===== config.mk =====
export PLATFORM = asap7
export DESIGN_NAME = vector_fetch_engine
export DESIGN_NICKNAME = d
export VERILOG_FILES = /design/src/rtl/vector_fetch_engine.sv
export SDC_FILE = /design/constraint.sdc
export NUM_CORES = 1
export LEC_CHECK = 0
export ABC_AREA = 1
export BUFFER_PORTS_ARGS = -buffer_cell BUFx2_ASAP7_75t_R
export CORE_UTILIZATION = 55
export CORNER = TC
export DETAILED_ROUTE_END_ITERATION = 10
export GPL_ROUTABILITY_DRIVEN = 0
export GPL_TIMING_DRIVEN = 0
export PLACE_DENSITY = 0.83
export SLEW_MARGIN = 20
export SYNTH_ARGS = -nofsm -noshare
export SYNTH_HDL_FRONTEND = slang
export SYNTH_SLANG_ARGS = --single-unit

===== constraint.sdc =====
# times in ps, capacitances in fF
create_clock -name clk -period 400 [get_ports clk]
set_input_delay 40 -clock clk [delete_from_list [all_inputs] [get_ports clk]]
set_output_delay 40 -clock clk [all_outputs]
set_load 0.5 [all_outputs]

===== src/rtl/vector_fetch_engine.sv =====
// Strided vector fetch: issues one element read per cycle, collects the returns
// from a pipelined RAM into a flattened vector and offers it over valid/ready.
module vector_fetch_engine #(
  parameter int ELEMENT_WIDTH = 24,
  parameter int ADDR_WIDTH    = 17,
  parameter int MAX_DIMENSION = 8,
  parameter int MEM_LATENCY   = 1,
  parameter int STRIDE_WIDTH  = 8,
  parameter int DIM_WIDTH     = $clog2(MAX_DIMENSION + 1)
) (
  input  logic                                   clk,
  input  logic                                   reset,
  input  logic                                   start,
  input  logic [ADDR_WIDTH-1:0]                  base_addr,
  input  logic [STRIDE_WIDTH-1:0]                stride,
  input  logic [DIM_WIDTH-1:0]                   dimension,
  input  logic [ELEMENT_WIDTH-1:0]               element_in,
  input  logic                                   vector_ready,
  output logic [ADDR_WIDTH-1:0]                  addr,
  output logic                                   rd_en,
  output logic [ELEMENT_WIDTH*MAX_DIMENSION-1:0] vector,
  output logic                                   vector_valid,
  output logic                                   busy,
  output logic                                   error
);

  typedef enum logic [1:0] {IDLE, ISSUE, DRAIN, HOLD} state_t;

  state_t                  state;
  logic [STRIDE_WIDTH-1:0] stride_q;
  logic [DIM_WIDTH-1:0]    dim_q;
  logic [DIM_WIDTH-1:0]    issue_cnt;
  logic [DIM_WIDTH-1:0]    cap_cnt;
  logic [MEM_LATENCY-1:0]  rd_pipe;

  logic                    cap_fire;
  logic [DIM_WIDTH-1:0]    cap_cnt_nxt;
  logic                    cap_done;
  logic                    dim_ok;

  // Address step wraps modulo 2^ADDR_WIDTH; stride is zero-extended.
  function automatic logic [ADDR_WIDTH-1:0] next_addr(input logic [ADDR_WIDTH-1:0] a,
                                                      input logic [STRIDE_WIDTH-1:0] s);
    return a + ADDR_WIDTH'(s);
  endfunction

  always_comb begin
    cap_fire    = rd_pipe[MEM_LATENCY-1];
    cap_cnt_nxt = cap_cnt + DIM_WIDTH'(cap_fire);
    cap_done    = (cap_cnt_nxt == dim_q);
    dim_ok      = (dimension != '0) && (dimension <= DIM_WIDTH'(MAX_DIMENSION));
  end

  always_ff @(posedge clk or negedge reset) begin
    if (!reset) begin
      state        <= IDLE;
      stride_q     <= '0;
      dim_q        <= '0;
      issue_cnt    <= '0;
      cap_cnt      <= '0;
      rd_pipe      <= '0;
      addr         <= '0;
      rd_en        <= 1'b0;
      vector       <= '0;
      vector_valid <= 1'b0;
      busy         <= 1'b0;
      error        <= 1'b0;
    end else begin
      error   <= 1'b0;
      // rd_pipe mirrors the RAM latency so its tail marks a valid element_in.
      rd_pipe <= (rd_pipe << 1) | MEM_LATENCY'(rd_en);

      if (cap_fire) begin
        for (int i = 0; i < MAX_DIMENSION; i++) begin
          if (cap_cnt == DIM_WIDTH'(i)) vector[i*ELEMENT_WIDTH +: ELEMENT_WIDTH] <= element_in;
        end
        cap_cnt <= cap_cnt_nxt;
      end

      case (state)
        IDLE: begin
          if (start) begin
            if (dim_ok) begin
              stride_q  <= stride;
              dim_q     <= dimension;
              addr      <= base_addr;
              rd_en     <= 1'b1;
              issue_cnt <= DIM_WIDTH'(1);
              cap_cnt   <= '0;
              vector    <= '0;
              busy      <= 1'b1;
              state     <= ISSUE;
            end else begin
              error <= 1'b1;
            end
          end
        end
        ISSUE: begin
          if (issue_cnt == dim_q) begin
            rd_en <= 1'b0;
            if (cap_done) begin
              vector_valid <= 1'b1;
              state        <= HOLD;
            end else begin
              state <= DRAIN;
            end
          end else begin
            addr      <= next_addr(addr, stride_q);
            issue_cnt <= issue_cnt + DIM_WIDTH'(1);
          end
        end
        DRAIN: begin
          if (cap_done) begin
            vector_valid <= 1'b1;
            state        <= HOLD;
          end
        end
        HOLD: begin
          if (vector_ready) begin
            vector_valid <= 1'b0;
            busy         <= 1'b0;
            state        <= IDLE;
          end
        end
        default: state <= IDLE;
      endcase
    end
  end

endmodule


; ---- Word level (Yosys, flattened, before mapping)
; Cells that the tools add are included.
[totals]
output_inout_bits = 213
ram_bits = 0
regBits = 236
latchBits = 0
rom_bits = 0
n_memories = 0
[classes]
n_bitwise = 0
n_eq_ne = 18
n_shift = 0
n_lt_le_gt_ge = 1
n_div = 0
n_reduce_logical = 13
n_mul = 0
addsub = 3
mux = 43
[ops]
columns = op, count
row1 = 192-bit 2-to-1 mux, 4
row2 = 24-bit 2-to-1 mux, 8
row3 = 17-bit 2-to-1 mux, 3
row4 = 17-bit one-hot mux with 2 select lines, 1
row5 = 4-bit 2-to-1 mux, 7
row6 = 17-bit by 8-bit adder with 17-bit output, 1
row7 = 4-bit by 3-bit == test with 1-bit output (second input constant), 4
row8 = 2-bit inequality test (second input constant), 6
row9 = 4-bit AND reduction, 3
row10 = 1-bit 2-to-1 mux, 10
row11 = 2-bit 2-to-1 mux, 5
row12 = 4-bit by 2-bit == test with 1-bit output (second input constant), 2
row13 = 4-bit == test, 2
row14 = 2-bit one-hot mux with 4 select lines, 1
row15 = 4-bit one-hot mux with 2 select lines, 1
row16 = 3-bit AND reduction, 2
row17 = 5-bit AND reduction, 1
row18 = 4-bit by 1-bit adder with 4-bit output, 1
row19 = 4-bit by 1-bit adder with 4-bit output (second input constant), 1
row20 = 2-bit == test (second input constant), 2
row21 = 4-bit by 1-bit == test with 1-bit output (second input constant), 1
row22 = 4-bit <= comparator (second input constant), 1
row23 = 4-bit logical NOT, 1
row24 = 1-bit one-hot mux with 2 select lines, 2
row25 = other kinds (7), 8

; ---- Longest topological paths before layout
; Gate-level depths: netlist of run 1.
[depth]
depth_word = 6
ltp_mapped = 11
ltp_nobuf = 10

; ---- Worst setup path after synthesis of run 1
; OpenSTA, ideal clock, no wires.
[synth_timing]
path_kind = register -> register
startpoint = register addr[0]
endpoint = register addr[12]
arrival_ps = 267.9
period_less_slack_ps = 291.4
setup_slack_ps = 108.6
setup_ps = 23.5
stages_incl_launch_ff = 11
cell_sequence = DFFASRHQNx1 NOR2x1 FAx1 NOR2x1 AOI21x1 INVx1 NAND2x1 AOI21x1 INVx1 AOI21x1 OAI21x1
[synth_between]
elab_chain_len = 3
[synth_lines]
columns = item, line_no
row1 = from (decl), 19  ; output logic [ADDR_WIDTH-1:0] addr,
row2 = from (signal assigned), 86  ; addr <= base_addr;
row3 = from (signal assigned), 108  ; addr <= next_addr(addr, stride_q);
row4 = 17-bit by 8-bit adder with 17-bit output, 44  ; return a + ADDR_WIDTH'(s);
row5 = 17-bit 2-to-1 mux, 99  ; if (issue_cnt == dim_q) begin
row6 = 17-bit one-hot mux with 2 select lines, 80  ; case (state)
; No other way between the ends. The select of a mux whose other input is x is not followed.
; A chain may end at the register's enable or synchronous reset.

; ---- Worst setup path after layout of run 1
; Ends and elaborated chain as after synthesis.

==> results.md, run 1 <==
- Outcome: finished clean
- Data arrival, critical path: 408 ps
- Post_cts resized: 0
- Cell area power density: ~17000 nW/µm²
- CP max FO: 4
- TritonRoute pass-1 iters: 4
- Yosys cell types: 39
- Clock-pin slew on the worst setup and hold paths: around 16 ps
- CTS sink cnt: 236
- Worst IR Drop VDD: 0.005191 V
- Post-Synthesis Cells: 1378
- Area delta synth->final: 28.45%
- RSZ-0062 raised after global routing: no
- Gr usage total: about 14%
- DIE AREA: 414.9 µm²
- Yosys warnings: 1
- Initial DRC Count: 273
- Pleak: 177.8 nW
- Via density: 6.583
- Cell Area, Synth: between 150 and 200 µm²
- First-pass GRT wire length: 7224 µm
- Fin Clk Skew: 9.841 ps
- Vias in the first global route: 13540
- Worst setup SP type: flop
- Mean post-synth cell area: 0.1347 µm²
- Hold violation total from the final report: 0
- Largest net degree at the start of global routing: 80
- Gr ovfl total: 0
- Die height: approximately 20 µm
- Setup Crit Path Kind: flop to flop
- DIE WIDTH: 20.37 µm
- Worst skew pair latency: 104 ps
- Main synth FF type: DFFASRHQNx1
- Min Hold Slack: 4.484 ps
- CTS tree: built
- DP Wirelength: 3468 µm
- Max cap viols: 0
- Sequential cell area fraction in the yosys report: between 40% and 50%
- Vias: 14560
- Relative slew slack: 28.90%
- DRC: 0
- Synthesized flop and latch total: 236
- Setup_tns: 0 ps
- Final Non-Filler Cells: 2211
- Max Fclk: a little over 3000 MHz
- # port buffers: 269
- Wire length per cell: 2.164 µm
- Layout cell share with drive strength beyond 1: about two fifths
- Final setup fails: 0
- HP Class: primary input to flop
- Htree depth: 1
- Boundary pin count: 270
- NumNets Final: between 2000 and 2500
- Overall power: 4.050 mW
- Placed insts: approximately 2000
- ANT nets after route: 0
- Crit end category: flop
- Initial Utilization: 56.05%
- Ys async rst share: 100.0%
- Final Cycle Share: 80.72%
- Root buf cell: BUFx4
- Slew @ Worst Pin: about 230 ps
- Core Area: 331.2 µm²
- Max Slew Vio Count: 0
- Total CTS buffers: 28
- Antenna diodes: 0
- Routed WL: 4785 µm
- CTS max path bufs: 3
- Min Tclk post-route: 322.9 ps
- WP data required: 485 ps
- Placement Rows: 67
[cell type report]
type / instances / area (µm²)
tap: 134 / 3.907
sequential: 236 / 89.46
tie: 236 / 10.32
clock buffer: 40 / 6.226
inverter: 251 / 11.24
multi-input combinational: 817 / 77.81
fill: 1635 / 92.76
buffer: 73 / 7.042
clock inverter: 2 / 0.4228
timing repair buffer: 422 / 31.96
[path summary, 6_finish.rpt]
kind | end | startpoint | slack [ps] | cells after the start
worst min register to register | cap_fire | rd_en | 57 | 1
max in group asynchronous | vector[82] | reset | 191 | 6
worst max register to register | addr[12] | addr[0] | 77 | 10
worst max-delay path | addr[12] | addr[0] | 77 | 10
worst min-delay path | vector[175] | element_in[7] | 4 | 4
min in group asynchronous | vector[143] | reset | 12 | 4
[registers in the layout (all words and copies together), names as in the netlist]
name	cells
vector	192
addr	17
stride_q	8
cap_cnt	4
dim_q	4
issue_cnt	4
state	2
busy	1
cap_fire	1
error	1
rd_en	1
vector_valid	1
[power by group]
group	switching [mW]	internal (mW)	leakage, nW
clock network	0.246	0.296	8.56
registers	0.240	1.03	37.9
logic	1.04	1.19	131
[cells in the mapped netlist, types with 13 or more instances]
cell type    count  share of area [%]
AND2x2         184                8.7
AND3x1          17               0.80
AO21x1         199                9.4
AOI21x1         24                1.5
BUFx2           29                1.1
BUFx3           29                1.4
DFFASRHQNx1    236                 48
INVx1          240                5.7
NAND2x1         39                1.8
NOR2x1         209                9.9
OA21x2          54                3.0
OAI21x1         29                1.8
XOR2x2          13                1.1
[layout by cell type, fill, tap and decap left out, types with 2 or more instances in the layout]
cell type    count
OA21x2          54
TIEHIx1        236
BUFx12f          3
NOR2x1         209
INVx2            9
AO21x1         199
BUFx8           30
AND2x4           2
OAI22x1          3
BUFx2          453
NAND2x1         39
BUFx4            3
NOR2x2           8
INVx1          240
NAND3x1          5
XOR2x1           2
BUFx24           3
BUFx6f           7
DFFASRHQNx1    236
INVx3            2
BUFx4f           4
AOI21x1         24
AND2x2         184
AND3x1          17
OAI21x1         29
XNOR2x1          9
OR3x1            3
BUFx3           29
BUFx10           2
AOI22x1          3
NAND2x2          3
XOR2x2          13
XNOR2x2          3
[metrics by stage]
step	util (%)	setup slack (ps)	cell area (µm²)
after floorplan	-	108.6	195.9
after global placement	66.25	-70.15	219.4
after detailed placement	66.68	77.95	220.8
after CTS	71.64	78.52	237.2
after global routing	71.99	58.22	238.4
final	71.99	77.11	238.4
[repair_timing]
item / CTS / global route
setup buffers: 0 / 0
hold buffers: 134 / 16
hold endpoints to repair: 312 / 51
[worst max-delay path: stages (launching register included)]
cell	delay (ps)
DFFASRHQNx1	76
NOR2x1	28
FAx1	40
NOR2x1	29
AOI21x1	31
INVx1	22
NAND2x1	20
AOI21x1	16
INVx1	14
AOI21x1	12
OAI21x1	14
[routing by layer]
| metal | GRT usage (%) | wire length, µm | vias to the layer above |
|---|---|---|---|
| M7 | 0 | 0 | - |
| M6 | 0 | 0 | 0 |
| M5 | 3.180 | 177 | 2 |
| M4 | 3.152 | 667 | 209 |
| M3 | 28.55 | 2393 | 1234 |
| M2 | 32.22 | 1546 | 7824 |
| M1 | - | - | 5287 |
[cells by family after synthesis]
logic type,count (synthesis),share of synthesized area (%)
buffers and inverters,324,9.851
DFF,236,48.20
other,1,0.02357
and+or+nand+nor,475,23.12
adders and majority gates,1,0.1100
xor gates and xnor gates,27,2.419
AOI/OAI and AO/OA,314,16.28
Power figures use the tool's default switching activity.
==> run 2: changes to the inputs <==
--- a/config.mk
+++ b/config.mk
@@ -5,14 +5,14 @@
 export SDC_FILE = /design/constraint.sdc
 export NUM_CORES = 1
 export LEC_CHECK = 0
-export ABC_AREA = 1
+export ABC_AREA = 0
 export BUFFER_PORTS_ARGS = -buffer_cell BUFx2_ASAP7_75t_R
-export CORE_UTILIZATION = 55
+export CORE_UTILIZATION = 51
 export CORNER = TC
 export DETAILED_ROUTE_END_ITERATION = 10
 export GPL_ROUTABILITY_DRIVEN = 0
 export GPL_TIMING_DRIVEN = 0
-export PLACE_DENSITY = 0.83
+export PLACE_DENSITY = 0.82
 export SLEW_MARGIN = 20
 export SYNTH_ARGS = -nofsm -noshare
 export SYNTH_HDL_FRONTEND = slang
==> constraint.sdc (replaced) <==
# times in ps, capacitances in fF
create_clock -name clk -period 280 [get_ports clk]
set_input_delay 28 -clock clk [delete_from_list [all_inputs] [get_ports clk]]
set_output_delay 28 -clock clk [all_outputs]
set_load 0.5 [all_outputs]
==> run 2 against run 1 <==
  * The run now ends with negative hold slack, negative setup slack unresolved
  * First-iteration DRC count increased by 51%
  * Critical path type unchanged
  * Combinational power up 56%
  * Maximum frequency down 6.1%
  * Critical path depth is 2 lower
  * Worst hold slack got worse by 5.3 ps
  * Clock power up 47%
==> results.md, run 2 <==
- Worst skew pair latency: 103 ps (was 104 ps)
- Share of the synthesized area in the top cell type: 52.56% (was 48.20%)
- Worst setup SP type: flop (unchanged)
- Min Hold Slack: -0.8104 ps (was 4.484 ps)
- Worst reg2reg path depth: 8 (was 10)
- Top Registers: vector: 192 flops, addr: 17 flops, stride_q: 8 flops (unchanged)
- Routed WL: 4939 µm (was 4785 µm)
- M4 usage in global routing: 4.697% (was 3.152%)
- Total CTS buffers: 28 (unchanged)
- M2 global-route usage: 31.87% (was 32.22%)
- Wire length per cell: 2.391 µm (was 2.164 µm)
- Most frequent cells after synthesis: DFFASRHQNx1, INVx1, OA211x2 (was INVx1, DFFASRHQNx1, NOR2x1)
- Die height: 20.27 µm (was 20.37 µm)
- Main synth FF type: DFFASRHQNx1 (unchanged)
- RSZ-0062 raised after global routing: yes (was no)
- Gr usage total: 13.69% (was 13.70%)
- Setup Crit Path Kind: flop to flop (unchanged)
- Multi-input gate area: 64.49 µm² (was 77.81 µm²)
- Post-synth top area cell: DFFASRHQNx1 (unchanged)
- Vias in the first global route: 12950 (was 13540)
- Gr ovfl total: 0 (unchanged)
- HP Class: primary input to async pin (was primary input to flop)
- GR Util M3: 27.96% (was 28.55%)
- Setup_tns: -527.1 ps (was 0 ps)
- Data arrival, critical path: 439 ps (was 408 ps)
- Register area: 89.46 µm² (unchanged)
- ANT nets after route: 0 (unchanged)
- DIE AREA: 410.8 µm² (was 414.9 µm²)
- Worst IR Drop VDD: 0.007705 V (was 0.005191 V)
- CP max FO: 6 (was 4)
- CTS tree: built (unchanged)
- Mean post-synth cell area: 0.1470 µm² (was 0.1347 µm²)
- First-pass GRT wire length: 7147 µm (was 7224 µm)
- Max cap viols: 0 (unchanged)
- # port buffers: 269 (unchanged)
- Worst R2R End: addr[16] (was addr[12])
- Boundary pin count: 270 (unchanged)
- Min Tclk post-route: 343.9 ps (was 322.9 ps)
- Hold violation total from the final report: 1 (was 0)
- NumNets Final: 1974 (was 2123)
- Ys async rst share: 100.0% (unchanged)
- Worst reg2reg startpoint: addr[0] (unchanged)
- Cell area power density: 26610 nW/µm² (was 16990 nW/µm²)
- Final Cycle Share: 122.8% (was 80.72%)
- WP data required: 376 ps (was 485 ps)
- Synth top area cells: DFFASRHQNx1, OA211x2, NAND2x1, INVx1, BUFx2 (was DFFASRHQNx1, NOR2x1, AO21x1, AND2x2, INVx1)
- Yosys cell types: 38 (was 39)
- DRC: 0 (unchanged)
- Area delta synth->final: 37.31% (was 28.45%)
- Fillers: 1513 (was 1635)
- Largest net degree at the start of global routing: 84 (was 80)
- Root buf cell: BUFx4 (unchanged)
- Biggest register: vector (unchanged)
- Worst Setup Slack, final: -63.94 ps (was 77.11 ps)
- Antenna diodes: 0 (unchanged)
- Failing checks: negative hold slack, negative setup slack
- Final Non-Filler Cells: 2066 (was 2211)
- Most frequent cell after synthesis: DFFASRHQNx1 (was INVx1)
- Slew @ Worst Pin: 168.5 ps (was 227.5 ps)
- Via density: 7.162 (was 6.583)
- CTS sink cnt: 236 (unchanged)
- Largest register FFs: 192 (unchanged)
- Outcome: finished, violations left (was finished clean)
- DP Wirelength: 3286 µm (was 3468 µm)
- Yosys warnings: 1 (unchanged)
- Relative slew slack: 47.35% (was 28.90%)
- Layout cell share with drive strength beyond 1: 46.12% (was 39.43%)
- Initial DRC Count: 413 (was 273)
- Register-to-Register Setup Slack: -64 ps (was 77 ps)
- Final setup fails: 46 (was 0)
- Placed insts: 1799 (was 2019)
- Most common cell after layout, fill and taps aside: BUFx2 (unchanged)
- Vias: 14800 (was 14560)
- Placement Rows: 67 (unchanged)
- Max Fclk: 2907 MHz (was 3097 MHz)
- Synthesized flop and latch total: 236 (unchanged)
- Most Used Layer, Global Route: M2 (unchanged)
- Max Slew Vio Count: 0 (unchanged)
- Sequential cell area fraction in the yosys report: 52.56% (was 48.20%)
- Fin Clk Skew: 6.558 ps (was 9.841 ps)
- Initial Utilization: 51.70% (was 56.05%)
- Pleak: 167.6 nW (was 177.8 nW)
- Core Area: 329.2 µm² (was 331.2 µm²)
- Post-Synthesis Cells: 1158 (was 1378)
- DIE WIDTH: 20.27 µm (was 20.37 µm)
- TritonRoute pass-1 iters: 4 (unchanged)
- CTS max path bufs: 3 (unchanged)
- Crit end category: flop (unchanged)
- Cell Area, Synth: 170.2 µm² (was 185.6 µm²)
- Clock-pin slew on the worst setup and hold paths: 16 ps (about the same)
- Htree depth: 1 (unchanged)
- Commonest non-fill, non-tap cells in the layout: BUFx2, DFFASRHQNx1, TIEHIx1 (was BUFx2, INVx1, DFFASRHQNx1, TIEHIx1, NOR2x1)
[run 2: cell count changes in the layout (fill, tap and decap cells not counted), moves of 16 or more]
cell and delta:
AND2x2 -178, OA211x2 +198, OA21x2 -48, NOR2x1 -195, OAI21x1 -18, AO21x1 -142, BUFx3 +45, AOI21x1 -16
NAND2x1 +138, BUFx6f +28
[run 2: what timing repair did]
action | in CTS | in global routing
pin swaps | 22 | 39
endpoints found under the hold margin | 322 | 12
setup buffers | 32 | 29
hold buffers | 153 | 3
endpoints found under the setup margin | 234 | 197
cloned | 0 | 7
resized for setup | 57 | 70
[run 2: logic make-up (layout without fill, tap and decap cells)]
logic type,after synthesis,in the layout,synth area share (%)
other cells,1,236,0.02570
compound gates,314,314,21.18
flops,236,236,52.56
buf+inv,318,856,10.06
simple gates,266,267,14.00
xor+xnor,19,19,1.825
fa+ha+maj,4,4,0.3512
[run 2: critical path, stage by stage, from the launching register on]
cell         delay, ps
DFFASRHQNx1         66
NOR2x1              25
FAx1                32
MAJx2               36
MAJx2               29
OA211x2             42
OR3x1               38
OA211x2             33
AO221x2             33
[run 2: how the worst max path moves through the flow]
stage / startpoint / to / slack (ps) / cells after the start
finish: addr[0] / addr[16] / -64 / 8
global route: stride_q[0] / addr[16] / -74 / 8
CTS: addr[0] / addr[16] / -62 / 8
detailed placement: addr[0] / addr[14] / -90 / 9
global placement: reset / vector[188] / -186 / 1
floorplan: addr[0] / addr[14] / -73 / 9
[run 2: where the power goes]
group	total (mW)	switching [mW]	internal [mW]
sequential	1.94	0.332	1.61
clock	0.796	0.354	0.441
combinational	3.48	1.55	1.93
total	6.22	2.24	3.98
[run 2: through the flow]
| step | cell area, µm² | setup slack, ps | power [mW] | utilization, % |
|---|---|---|---|---|
| 2_1_floorplan | 180.7 | -73.16 | 4.158 | - |
| 3_3_place_gp | 204.2 | -186.1 | 4.918 | 62.04 |
| 3_5_place_dp | 205.6 | -89.89 | 4.966 | 62.47 |
| 4_1_cts | 228.0 | -61.50 | 5.968 | 69.27 |
| 5_1_grt | 233.7 | -73.96 | 6.400 | 70.99 |
| 6_report | 233.7 | -63.94 | 6.219 | 70.99 |
[run 2: area by class of cell]
class	instances	area share, %
buffer	88	4.005
clock inverter	2	0.1872
sequential	236	38.28
multi-input combinational	604	27.59
timing repair buffer	494	16.72
tie	236	4.417
tap	134	1.672
clock buffer	44	2.820
inverter	228	4.305
[run 2: layer usage]
layer  wire length (µm)  share of wire (%)
M7                    0                  0
M6                    4              0.081
M5                  156                3.2
M4                  886                 18
M3                 2428                 49
M2                 1462                 30
